## config.mk

```make
export PLATFORM = ihp-sg13g2
export DESIGN_NAME = melody_player
export DESIGN_NICKNAME = d
export VERILOG_FILES = /design/src/rtl/melody_pkg.sv /design/src/rtl/melody_rom_bank.sv /design/src/rtl/melody_player.sv
export SDC_FILE = /design/constraint.sdc
export NUM_CORES = 1
export LEC_CHECK = 0
export BUFFER_PORTS_ARGS = -buffer_cell sg13g2_buf_4
export CAP_MARGIN = 10
export CELL_PAD_IN_SITES_DETAIL_PLACEMENT = 0
export CELL_PAD_IN_SITES_GLOBAL_PLACEMENT = 1
export CORE_MARGIN = 20
export CORE_UTILIZATION = 35
export CTS_BUF_LIST = sg13g2_buf_4
export CTS_CLUSTER_DIAMETER = 40
export DETAILED_ROUTE_END_ITERATION = 8
export GPL_TIMING_DRIVEN = 1
export PLACE_DENSITY_LB_ADDON = 0.1
export SLEW_MARGIN = 20
export SYNTH_ARGS = -nofsm -noshare
export SYNTH_HDL_FRONTEND = slang
export SYNTH_SLANG_ARGS = --single-unit
```

## constraint.sdc

```tcl
create_clock -name clk -period 2.45 [get_ports clk]
set_input_delay 0.49 -clock clk [delete_from_list [all_inputs] [get_ports clk]]
set_output_delay 0.49 -clock clk [all_outputs]
set_load 0.005 [all_outputs]
```

## src/rtl/melody_pkg.sv

```systemverilog
// Shared constants and FSM state encoding for the alarm-tone melody sequencer.
package melody_pkg;

    localparam logic [31:0] END_CODE  = '1;
    localparam logic [31:0] NOTE_REST = '0;

    typedef enum logic [1:0] {
        IDLE  = 2'd0,
        FETCH = 2'd1,
        PLAY  = 2'd2
    } state_t;

endpackage

```

## src/rtl/melody_rom_bank.sv

```systemverilog
// Fixed melody bank: synchronous case-table ROM, one-cycle latency, END_CODE outside stored songs.
module melody_rom_bank
    import melody_pkg::*;
#(
    parameter int unsigned NOTE_W    = 8,
    parameter int unsigned ADDR_W    = 5,
    parameter int unsigned SEL_W     = 2,
    parameter int unsigned NUM_SONGS = 4
)(
    input  logic              clk,
    input  logic [SEL_W-1:0]  song,
    input  logic [ADDR_W-1:0] addr,
    output logic [NOTE_W-1:0] data
);

    localparam int unsigned SONG0_LEN = 28;
    localparam int unsigned SONG1_LEN = 8;
    localparam int unsigned SONG0 [SONG0_LEN] = '{
        22, 0, 22, 0, 29, 0, 29, 0, 19, 0, 19, 0, 29, 0,
        27, 0, 27, 0, 26, 0, 26, 0, 24, 0, 24, 0, 22, 0
    };
    localparam int unsigned SONG1 [SONG1_LEN] = '{16, 18, 20, 21, 23, 25, 27, 28};

    int unsigned       s_idx;
    int unsigned       a_idx;
    logic [NOTE_W-1:0] data_c;

    // Anything past a song's stored slots, or in a reserved song, reads as END.
    always_comb begin
        s_idx  = 32'(song);
        a_idx  = 32'(addr);
        data_c = NOTE_W'(END_CODE);
        if (s_idx < NUM_SONGS) begin
            if (s_idx == 0 && a_idx < SONG0_LEN) begin
                data_c = NOTE_W'(SONG0[5'(a_idx)]);
            end else if (s_idx == 1 && a_idx < SONG1_LEN) begin
                data_c = NOTE_W'(SONG1[3'(a_idx)]);
            end
        end
    end

    always_ff @(posedge clk) begin
        data <= data_c;
    end

endmodule

```

## src/rtl/melody_player.sv

```systemverilog
// Alarm-tone sequencer: steps the selected melody one slot per TICK_DIV cycles,
// with start/stop, loop mode and a done pulse on natural completion.
module melody_player
    import melody_pkg::*;
#(
    parameter  int unsigned NOTE_W    = 8,
    parameter  int unsigned ADDR_W    = 5,
    parameter  int unsigned NUM_SONGS = 4,
    parameter  int unsigned TICK_DIV  = 12500000,
    localparam int unsigned SEL_W     = (NUM_SONGS > 1) ? $clog2(NUM_SONGS) : 1
)(
    input  logic              clk,
    input  logic              rst_n,
    input  logic              start,
    input  logic              stop,
    input  logic              loop_en,
    input  logic [SEL_W-1:0]  song_sel,
    output logic [NOTE_W-1:0] note,
    output logic              busy,
    output logic              done,
    output logic [ADDR_W-1:0] slot_addr
);

    localparam int unsigned       CNT_W    = $clog2(TICK_DIV);
    localparam logic [CNT_W-1:0]  CNT_LAST = CNT_W'(TICK_DIV - 2);
    localparam logic [NOTE_W-1:0] END_NOTE = NOTE_W'(END_CODE);
    localparam logic [NOTE_W-1:0] REST     = NOTE_W'(NOTE_REST);

    state_t              state, state_n;
    logic [CNT_W-1:0]    cnt, cnt_n;
    logic [ADDR_W-1:0]   addr, addr_n;
    logic                wrap, wrap_n;
    logic [SEL_W-1:0]    song, song_n;
    logic                pend, pend_n;
    logic [NOTE_W-1:0]   note_n;
    logic [ADDR_W-1:0]   slot_n;
    logic                busy_n, done_n;
    logic [NOTE_W-1:0]   rom_data;
    logic                song_end_c;

    // ROM is addressed with next-cycle values so data is ready when FETCH ends.
    melody_rom_bank #(
        .NOTE_W    (NOTE_W),
        .ADDR_W    (ADDR_W),
        .SEL_W     (SEL_W),
        .NUM_SONGS (NUM_SONGS)
    ) u_rom (
        .clk  (clk),
        .song (song_n),
        .addr (addr_n),
        .data (rom_data)
    );

    assign song_end_c = (rom_data == END_NOTE) || wrap;

    always_ff @(posedge clk or negedge rst_n) begin
        if (!rst_n) begin
            state     <= IDLE;
            cnt       <= '0;
            addr      <= '0;
            wrap      <= 1'b0;
            song      <= '0;
            pend      <= 1'b0;
            note      <= '0;
            busy      <= 1'b0;
            done      <= 1'b0;
            slot_addr <= '0;
        end else begin
            state     <= state_n;
            cnt       <= cnt_n;
            addr      <= addr_n;
            wrap      <= wrap_n;
            song      <= song_n;
            pend      <= pend_n;
            note      <= note_n;
            busy      <= busy_n;
            done      <= done_n;
            slot_addr <= slot_n;
        end
    end

    always_comb begin
        state_n = state;
        cnt_n   = cnt;
        addr_n  = addr;
        wrap_n  = wrap;
        song_n  = song;
        pend_n  = pend;
        note_n  = note;
        slot_n  = slot_addr;
        busy_n  = busy;
        done_n  = 1'b0;

        case (state)
            IDLE: begin
                // An accepted start spends one cycle latching the song before FETCH.
                busy_n = 1'b0;
                if (stop) begin
                    pend_n = 1'b0;
                end else if (pend) begin
                    pend_n  = 1'b0;
                    state_n = FETCH;
                    addr_n  = '0;
                    wrap_n  = 1'b0;
                    busy_n  = 1'b1;
                end else if (start) begin
                    pend_n = 1'b1;
                    song_n = song_sel;
                end
            end
            FETCH: begin
                cnt_n = '0;
                if (song_end_c) begin
                    note_n = REST;
                    slot_n = '0;
                    addr_n = '0;
                    wrap_n = 1'b0;
                    if (loop_en) begin
                        state_n = FETCH;
                    end else begin
                        state_n = IDLE;
                        busy_n  = 1'b0;
                        done_n  = 1'b1;
                    end
                end else begin
                    note_n  = rom_data;
                    slot_n  = addr;
                    state_n = PLAY;
                end
            end
            PLAY: begin
                if (cnt == CNT_LAST) begin
                    cnt_n            = '0;
                    {wrap_n, addr_n} = {1'b0, addr} + (ADDR_W + 1)'(1);
                    state_n          = FETCH;
                end else begin
                    cnt_n = cnt + CNT_W'(1);
                end
            end
            default: begin
                state_n = IDLE;
            end
        endcase

        if (stop && state != IDLE) begin
            state_n = IDLE;
            pend_n  = 1'b0;
            note_n  = REST;
            slot_n  = '0;
            busy_n  = 1'b0;
            done_n  = 1'b0;
        end
    end

endmodule
```

==> results of run 1 <==
-- cell usage after synthesis, types with 2 or more instances --
cell type	instances	area [sq um]
nand2_1	31	225
o21ai_1	47	426
dfrbpq_1	54	2650
and4_1	10	145
buf_2	3	27.2
nor2_1	24	174
and3_1	7	88.9
nand4_1	7	76.2
nor3_1	14	127
or2_1	2	18.1
or4_1	3	43.5
a221oi_1	6	87.1
nand3_1	27	245
a22oi_1	17	184
mux2_1	3	54.4
inv_2	2	14.5
nand3b_1	2	25.4
nor2b_1	14	127
a21oi_1	25	227
nand2b_1	6	54.4
and2_1	10	90.7
inv_1	19	103
nor4_1	10	109
buf_4	3	43.5
buf_1	15	109
a21o_1	5	63.5
-- flip-flops by register name (all words and copies together), names as in the netlist --
signal and flops:
busy 1, note 6, wrap 1, done 1, cnt 24, pend 1, song 2, state 2
u_rom.data 6, slot_addr 5, addr 5
-- cell families after synthesis --
| group | after synthesis | synth area share, % |
|---|---|---|
| compound gates | 101 | 17.7 |
| flops | 54 | 46.7 |
| xor+xnor | 2 | 0.513 |
| buf+inv | 43 | 5.45 |
| mux | 3 | 0.961 |
| other cells | 1 | 0.128 |
| simple gates | 171 | 28.5 |
-- layer usage --
layer	share of wire, %	vias up	track usage [%]
Metal1	-	1477	-
Metal2	49	1268	13.1
Metal3	49	41	9.95
Metal4	1.9	0	0
Metal5	0	-	0
-- layout make-up --
class / instances / area (sq um) / area share [%]
Clock buffer: 9 / 131 / 2.12
Timing Repair Buffer: 50 / 515 / 8.34
Multi-Input combinational cell: 277 / 2700 / 43.7
Sequential cell: 54 / 2650 / 42.8
Clock inverter: 2 / 10.9 / 0.176
Tie cell: 6 / 43.5 / 0.705
Inverter: 22 / 129 / 2.09
-- power groups by stage --
stage / clock (uW) / combinational, uW / sequential [uW]
2_1_floorplan: 0 / 478 / 1500
3_3_place_gp: 0 / 722 / 1540
3_5_place_dp: 0 / 713 / 1540
4_1_cts: 349 / 715 / 1520
5_1_grt: 382 / 795 / 1530
6_report: 336 / 700 / 1520
-- tightest hold or removal path, stage by stage (launching register included) --
cell      delay, ps
dfrbpq_1        190
a22oi_1          60
inv_1            30
-- metrics by stage --
| step | total power (uW) | instance area [sq um] | hold WS [ps] | utilization, % |
|---|---|---|---|---|
| 2_1_floorplan | 1970 | 5700 | 279 | - |
| 3_3_place_gp | 2260 | 6030 | 286 | 39.4 |
| 4_1_cts | 2580 | 6180 | 306 | 40.3 |
| 3_5_place_dp | 2250 | 6030 | 292 | 39.4 |
| 5_1_grt | 2710 | 6180 | 328 | 40.3 |
| 6_report | 2550 | 6180 | 305 | 40.3 |
-- path summary, 6_finish.rpt --
path / end / slack (ps) / depth (start not counted)
max in group asynchronous: cnt[0]$_DFFE_PN0P_ / 1460 / 3
min in group asynchronous: cnt[10]$_DFFE_PN0P_ / 460 / 1
min: note[3]$_DFFE_PN0P_ / 310 / 2
max reg2reg: u_rom.data[0]$_DFF_P_ / 380 / 9
max: u_rom.data[0]$_DFF_P_ / 380 / 9
min reg2reg: note[3]$_DFFE_PN0P_ / 310 / 2
==> impl_metrics.tcl, run 1 <==
set metrics [dict create \
    grt_max_degree 9 \
    synth_seq_cells 54 \
    p_seq_share_pct 59.4 \
    via_per_inst 6.63 \
    die_h_microns 167 \
    wirelength_mm 11.4 \
    maxCapViolations 0 \
    hpwl_mm 8.70 \
    grt_pass1_wl_mm 18.5 \
    crit_chain "nand4_1 -> nor4_1 -> nand3_1 -> o21ai_1 -> and3_1 -> inv_4 -> nor4_1 -> o21ai_1 -> a22oi_1" \
    synthCells 375 \
    gp_congestion 0.481 \
    clk_pin_slew_ps 50 \
    outcome "completed" \
    cts_resized 0 \
    crit_required_ps 2550 \
    worstMarginPinSlew_ps 780 \
    drive_above_1_share_pct 8.81 \
    ir_drop_mv 6.33 \
    tns_ps 0 \
    cts_tree "done" \
    io_pins 22 \
    synth_cell_types 35 \
    syn_avg_cell_area_sq_um 15.1 \
    coreArea_sq_um 15300 \
    pre_cts_ws_ps 387 \
    synth_area_sq_um 5660 \
    setup_ws_ps 381 \
    period_share_pct 84.4 \
    clock_sinks 54 \
    setup_viol 0 \
    internal_power_uw 1820 \
    clkLatencyLatePin_ps 240 \
    p_comb_share_pct 27.4 \
    netSwitchingPower_uw 730 \
    critical-path-max-stage-delay_ps 350 \
    start_kind "flip-flop" \
    timing.fmax_ghz 0.483 \
    drt_iter0_markers 91 \
    min-delay-path-class "reg2reg" \
    cp_max_fo 8 \
    p_per_area_nw_per_um2 413 \
    synthFlopType "dfrbpq_1" \
    antenna_found_initial 0 \
    die-area_sq_um 28000 \
    grt_pass1_vias 2880 \
    critPathBufInv 1 \
    arrival_ps 2170 \
    cts_max_path_buffers 2 \
    drt_drc_violations_left 0 \
    track_usage_pct 5.68 \
    via_count 2786 \
    n_antenna_cell 0 \
    swShare_pct 28.6 \
    finalHoldViolations 0 \
    layout_common_cells "dfrbpq_1 (54), o21ai_1 (47), nand2_1 (31), buf_4 (30), buf_1 (29)" \
    dp.cells 409 \
    portBuffers 21 \
    dr_wl_metal3_mm 5.57 \
    ys_seq_area_share_pct 46.7 \
    fin_crit_ps 2070 \
    ant_nets 0 \
    fin_cells 420 \
    clkPwrFrac_pct 13.2 \
    maxSlewHeadroom_pct 68.9 \
    die_w_microns 167 \
    ctsHoldBuffers 0 \
    r2r_start "cnt[18]$_DFFE_PN0P_" \
    routed-wl-metal4_microns 211 \
    layout_commonest_cell "dfrbpq_1" \
    path_delay_family "simple AND/OR/NAND/NOR gates" \
    fin_nets 427 \
    fillers 984 \
    wl_metal2_mm 5.57 \
    first_pass_iters 4 \
    rsz0062_at_grt "no" \
    wl_per_cell_microns 27.0 \
    slew_violations 0 \
    tap-cell-count 0 \
    cts-root-buf "buf_4" \
    fin_worst_skew_ps 10.8 \
    area_growth_pct 9.07 \
    worstSetupEndpointType "flip-flop" \
    cts_buffers 9 \
    p_leak_uw 0.592 \
    yosysWarnings 1 \
    fp-row-count 32 \
    cts_setup_buffers 0 \
    hold_start "u_rom.data[3]$_DFF_P_" \
    slowest_stage "nand4_1" \
    start_util_pct 36.9 \
    cts_max_level 3 \
    startpoint "cnt[18]$_DFFE_PN0P_" \
    drv_fanout 0 \
    gr-total-overflow 0 \
    critPathKind "reg2reg" \
]
Power figures use the tool's default switching activity.
==> inputs of run 2 (changes only) <==
- ABC_AREA: not set -> 1
- clock period: 2.45 -> 1.9 ns (I/O delays scaled with it)
==> run 2 against run 1 <==
Against the previous run:
- die area decreased by 6.8%
- first-iteration DRC count rose by 5.5%
- cell count is 0.71% higher
- setup slack got worse by 160 ps
- hold slack lost 8.9 ps
- cell area shrank 4.9%
- sequential cell count is the same
- sequential share of layout area is 2.2 points higher
- clock skew up 0.71 ps
- non-clock buffer count up 5
- critical path depth is 5 higher
- utilization grew 1.1 points
- largest cell class is now sequential cells
==> impl_metrics.tcl, run 2 <==
set metrics [dict create \
    syn_avg_cell_area_sq_um 14.3 \
    largestRegisters "cnt (24), note (6), u_rom.data (6)" \
    crit_chain "inv_1 -> nor3_1 -> inv_1 -> buf_1 -> nor3_1 -> nand3_1 -> nor2_1 -> nor2_1 -> nand2b_1 -> nand2_1 -> inv_1 -> o21ai_1 -> nand2_1 -> nor2b_1" \
    cts_max_level 3 \
    dpl_cell_area_sq_um 5680 \
    cp_max_fo 6 \
    cp_common_cell "inv_1" \
    gr-total-overflow 0 \
    cts_tree "done" \
    reg2regPathDepth 14 \
    fin_crit_ps 1680 \
    drv_fanout 0 \
    ir_drop_mv 7.44 \
    p_per_area_nw_per_um2 576 \
    r2r_start "cnt[18]$_DFFE_PN0P_" \
    grt_pass1_vias 2663 \
    fin_worst_skew_ps 11.5 \
    min-delay-path-class "reg2reg" \
    first_pass_iters 4 \
    maxCapViolations 0 \
    synth_cell_types 27 \
    layout_commonest_cell "inv_1" \
    top_register "cnt" \
    wl_per_cell_microns 22.5 \
    grt_max_degree 9 \
    synth_seq_cells 54 \
    synthFlopType "dfrbpq_1" \
    arrival_ps 1810 \
    track_usage_pct 5.27 \
    setup_viol 0 \
    synth_most_common_cell "inv_1" \
    clkLatencyLatePin_ps 240 \
    outcome "completed" \
    synth_area_sq_um 5160 \
    wl_metal2_mm 4.36 \
    io_pins 22 \
    via_per_inst 5.82 \
    tap-cell-count 0 \
    clock_sinks 54 \
    r2r_end "u_rom.data[1]$_DFF_P_" \
    ys_top_cells_by_area "dfrbpq_1 (51%), o21ai_1 (7.6%), nand2_1 (6.6%)" \
    cts-root-buf "buf_4" \
    power_uw 3380 \
    drt_drc_violations_left 0 \
    maxSlewHeadroom_pct 85.1 \
    timing.fmax_ghz 0.595 \
    slowest_stage "dfrbpq_1" \
    via_count 2461 \
    tns_ps 0 \
    portBuffers 21 \
    critPathCapture "u_rom.data[1]$_DFF_P_" \
    slew_violations 0 \
    largest_reg_flops 24 \
    crit_required_ps 2030 \
    startpoint "cnt[18]$_DFFE_PN0P_" \
    critical-path-max-stage-delay_ps 200 \
    synth_top_area_share_pct 51.3 \
    routed-wl-metal4_microns 115 \
    stdcell_area_sq_um 5870 \
    drive_above_1_share_pct 12.1 \
    ant_nets 0 \
    yosysWarnings 1 \
    die_w_microns 161 \
    n_antenna_cell 0 \
    layout_common_cells "inv_1 (59), dfrbpq_1 (54), nand2_1 (45), o21ai_1 (43), nor2_1 (40)" \
    die_h_microns 161 \
    cts_max_path_buffers 2 \
    fin_nets 430 \
    synth_top_area_cell "dfrbpq_1" \
    r2r_slack_ps 220 \
    hpwl_mm 7.27 \
    p_leak_uw 0.536 \
    synth_common_cells "inv_1 (57), dfrbpq_1 (54), nand2_1 (47)" \
    area_growth_pct 13.9 \
    grt_pass1_wl_mm 15.9 \
    period_share_pct 88.5 \
    worstMarginPinSlew_ps 373 \
    start_kind "flip-flop" \
    dr_wl_metal3_mm 5.05 \
    gp_congestion 0.487 \
    fp-row-count 31 \
    worstSetupEndpointType "flip-flop" \
    coreArea_sq_um 14200 \
    critPathKind "reg2reg" \
    wirelength_mm 9.52 \
    die-area_sq_um 26000 \
    finalHoldViolations 0 \
    antenna_found_initial 0 \
    cts_buffers 9 \
    start_util_pct 36.4 \
    ctsHoldBuffers 0 \
    ys_seq_area_share_pct 51.3 \
    drt_iter0_markers 96 \
    top_layer_used "Metal4" \
    clk_pin_slew_ps 60 \
    synthCells 360 \
    rsz0062_at_grt "yes" \
]
run 2: cell count changes after synthesis, moves of 8 or more:
cell	before	now
nand2_1	31	47
inv_1	19	57
a22oi_1	17	1
nor2_1	24	40
buf_1	15	7
nor2b_1	14	6
and2_1	10	1
and4_1	10	0
a21oi_1	25	16
nand3_1	27	37
run 2: final cells by class:
type | count | area, sq um
inverter | 58 | 318
sequential | 54 | 2650
multi-input combinational | 239 | 2160
timing repair buffer | 55 | 562
clock buffer | 9 | 131
clock inverter | 2 | 10.9
tie | 6 | 43.5
fill | 902 | 8300
run 2: critical path, delay by kind of cell, from the launching register on:
family / cells / cell delay, ps
flip-flops: 1 / 200
AND/OR/NAND/NOR: 9 / 980
AO/OA/AOI/OAI: 1 / 90
buffers and inverters: 4 / 300
run 2: worst min path at each step:
stage	start	cells past startpoint	endpoint
floorplan	u_rom.data[2]$_DFF_P_	2	note[2]$_DFFE_PN0P_
global placement	u_rom.data[4]$_SDFF_PN1_	2	note[4]$_DFFE_PN0P_
detailed placement	u_rom.data[3]$_DFF_P_	2	note[3]$_DFFE_PN0P_
CTS	stop	2	state[1]$_DFFE_PN0P_
global route	stop	2	state[1]$_DFFE_PN0P_
finish	u_rom.data[3]$_DFF_P_	2	note[3]$_DFFE_PN0P_
run 2: kinds of logic (layout without fill, tap and decap cells):
logic type      after synthesis  after routing  share of synthesized area [%]
flops                        54             54                           51.3
compound gates               64             64                           11.6
buf+inv                      66            124                           7.60
simple gates                173            173                           28.7
mux                           1              1                          0.352
other cells                   1              6                          0.141
xor+xnor                      1              1                          0.281
run 2: through the flow:
stage	utilization, %	cells	hold WS, ps	setup WS (ps)
4_1_cts	41.1	423	286	71.8
2_1_floorplan	-	365	272	326
5_1_grt	41.4	423	277	-17.8
3_5_place_dp	40.1	412	286	97.7
3_3_place_gp	40.1	412	286	74.8
6_report	41.4	423	296	218
run 2: power by group:
part | internal [uW] | switching, uW | total, uW
logic | 392 | 626 | 1020
registers | 1840 | 84.0 | 1920
clock network | 179 | 259 | 438
run 2: timing repair:
item                       4_1_cts  5_1_grt
setup buffers                    0        0
setup endpoints to repair        0        6
hold endpoints to repair         0        0
gates resized for setup          0       10
run 2: layer usage:
| layer | global-route usage (%) | vias to the layer above |
|---|---|---|
| Metal2 | 11.3 | 1100 |
| Metal1 | - | 1339 |
| Metal4 | 0 | 0 |
| Metal3 | 9.87 | 22 |
| Metal5 | 0 | - |
==> inputs of run 3 (changes only) <==
==> constraint.sdc (replaced) <==
create_clock -name clk -period 1.9 [get_ports clk]
set_input_delay 0.19 -clock clk [delete_from_list [all_inputs] [get_ports clk]]
set_output_delay 0.19 -clock clk [all_outputs]
set_load 0.005 [all_outputs]
==> run 3 against run 2 <==
Against the previous run:
- sequential power barely moved
- clock power decreased by 4%
- combinational power barely moved
- clock skew shrank 3.9 ps
- sequential share of layout area barely moved
- die area did not move
- critical path depth unchanged
- routed wire length decreased by 0.69%
- power is 0.42% lower
- sequential cell count unchanged
- largest cell class unchanged
- largest power group unchanged
==> impl_metrics.tcl, run 3 (synthesized netlist as in run 2, its figures left out) <==
set metrics [dict create \
    coreArea_sq_um 14200 \
    via_per_inst 5.81 \
    slowest_stage "dfrbpq_1" \
    swShare_pct 28.2 \
    die-area_sq_um 26000 \
    fin_crit_ps 1670 \
    p_seq_share_pct 57.2 \
    die_h_microns 161 \
    critPathKind "reg2reg" \
    dpl_cell_area_sq_um 5670 \
    die_w_microns 161 \
    wirelength_mm 9.46 \
    grt_max_degree 9 \
    wl_per_cell_microns 22.4 \
    routed-wl-metal4_microns 34 \
    drt_drc_violations_left 0 \
    r2r_end "u_rom.data[2]$_DFF_P_" \
    setup_viol 0 \
    gp_congestion 0.485 \
    setup_ws_ps 232 \
    grt_pass1_wl_mm 15.6 \
    top_register "cnt" \
    largestRegisters "cnt (24), note (6), u_rom.data (6)" \
    gr-total-overflow 0 \
    r2r_start "cnt[18]$_DFFE_PN0P_" \
    maxSlewHeadroom_pct 85.7 \
    grt_pass1_vias 2643 \
    first_pass_iters 4 \
    p_per_area_nw_per_um2 573 \
    slew_violations 0 \
    layout_common_cells "inv_1 (59), dfrbpq_1 (54), nand2_1 (44), o21ai_1 (43), nor2_1 (40)" \
    fp-row-count 31 \
    hpwl_mm 7.42 \
    holdPathEnd "state[1]$_DFFE_PN0P_" \
    reg2regPathDepth 14 \
    start_kind "flip-flop" \
    clk_pin_slew_ps 50 \
    p_leak_uw 0.537 \
    path_delay_family "simple AND/OR/NAND/NOR gates" \
    cts-root-buf "buf_4" \
    arrival_ps 1780 \
    internal_power_uw 2410 \
    layout_commonest_cell "inv_1" \
    clkPwrFrac_pct 12.5 \
    cts_buffers 9 \
    fillers 915 \
    ir_drop_mv 5.01 \
    tap-cell-count 0 \
    pre_cts_ws_ps 74.9 \
    p_comb_share_pct 30.3 \
    ctsHoldBuffers 0 \
    tns_ps 0 \
    portBuffers 21 \
    cts_max_path_buffers 2 \
    top_layer_used "Metal4" \
    crit_chain "inv_1 -> nor3_1 -> inv_1 -> buf_1 -> nor3_1 -> nand3_1 -> o21ai_1 -> nor2b_2 -> inv_1 -> nor2_1 -> nand2_1 -> nand2_1 -> nor2_1 -> a21oi_1" \
    area_growth_pct 13.9 \
    via_count 2450 \
    finalHoldViolations 0 \
    ant_nets 0 \
    n_antenna_cell 0 \
    clock_sinks 54 \
    power_uw 3370 \
    drive_above_1_share_pct 12.8 \
    drt_iter0_markers 126 \
    timing.fmax_ghz 0.600 \
    io_pins 22 \
    post-route-util_pct 41.4 \
    min-delay-path-class "in2reg" \
    start_util_pct 36.4 \
    antenna_found_initial 0 \
    fin_worst_skew_ps 7.63 \
    period_share_pct 87.8 \
    track_usage_pct 5.22 \
    wl_metal2_mm 4.28 \
    hold_depth 2 \
    fin_nets 429 \
    r2r_slack_ps 230 \
    critical-path-max-stage-delay_ps 200 \
    drv_fanout 0 \
    outcome "completed" \
    netSwitchingPower_uw 951 \
    hold_start "stop" \
    worstMarginPinSlew_ps 358 \
    rsz0062_at_grt "no" \
    cp_max_fo 5 \
    cts_tree "done" \
    dr_wl_metal3_mm 5.14 \
    stdcell_area_sq_um 5880 \
    clkLatencyLatePin_ps 240 \
    critPathBufInv 4 \
    largest_reg_flops 24 \
    cp_common_cell "inv_1" \
    crit_required_ps 2020 \
    worstSetupEndpointType "flip-flop" \
    maxCapViolations 0 \
    cts_max_level 3 \
]
-- run 3: cell count changes in the layout (fill, tap and decap cells not counted), sizes merged --
| cell | before | now |
|---|---|---|
| buf | 64 | 63 |
-- run 3: layer usage --
| layer | global-route usage, % | vias up |
|---|---|---|
| Metal1 | - | 1341 |
| Metal2 | 10.9 | 1103 |
| Metal5 | 0 | - |
| Metal4 | 0 | 0 |
| Metal3 | 10.0 | 6 |
-- run 3: area by class of cell --
type	instances	area [sq um]	share of cell area [%]
Inverter	58	318	5.40
Tie cell	6	43.5	0.741
Timing Repair Buffer	54	555	9.45
Clock inverter	2	10.9	0.185
Sequential cell	54	2650	45.0
Clock buffer	9	131	2.22
Multi-Input combinational cell	239	2170	37.0
-- run 3: timing repair --
item / in CTS / in global routing
setup endpoints to repair: 0 / 6
gates resized for setup: 0 / 13
setup buffers: 0 / 0
-- run 3: how the worst max path moves through the flow --
stage,from,end,slack [ps],cells after the start
finish,cnt[18]$_DFFE_PN0P_,u_rom.data[2]$_DFF_P_,230,14
CTS,u_rom.data[1]$_DFF_P_,u_rom.data[1]$_DFF_P_,50,15
detailed placement,u_rom.data[1]$_DFF_P_,u_rom.data[1]$_DFF_P_,70,15
floorplan,cnt[1]$_DFFE_PN0P_,cnt[20]$_DFFE_PN0P_,330,12
global route,cnt[17]$_DFFE_PN0P_,u_rom.data[1]$_DFF_P_,30,13
global placement,u_rom.data[1]$_DFF_P_,u_rom.data[1]$_DFF_P_,70,15
-- run 3: worst register-to-register path, stage by stage, from the launching register on --
cell	delay, ps
dfrbpq_1	200
inv_1	60
nor3_1	140
inv_1	80
buf_1	100
nor3_1	120
nand3_1	130
o21ai_1	110
nor2b_2	190
inv_1	80
nor2_1	110
nand2_1	90
nand2_1	50
nor2_1	40
a21oi_1	60
-- run 3: per-stage QoR --
stage                     hold slack [ps]  cells
final                                 110    422
after global routing                 79.3    422
after CTS                            94.7    422
after detailed placement              287    411
after global placement                284    411
after floorplan                       272    365
-- run 3: power groups by stage --
stage,Clock [uW],Combinational (uW),Sequential [uW]
finish,420,1020,1930
global route,479,1180,1950
CTS,437,1000,1930
detailed placement,0,997,1950
global placement,0,1010,1950
floorplan,0,629,1930
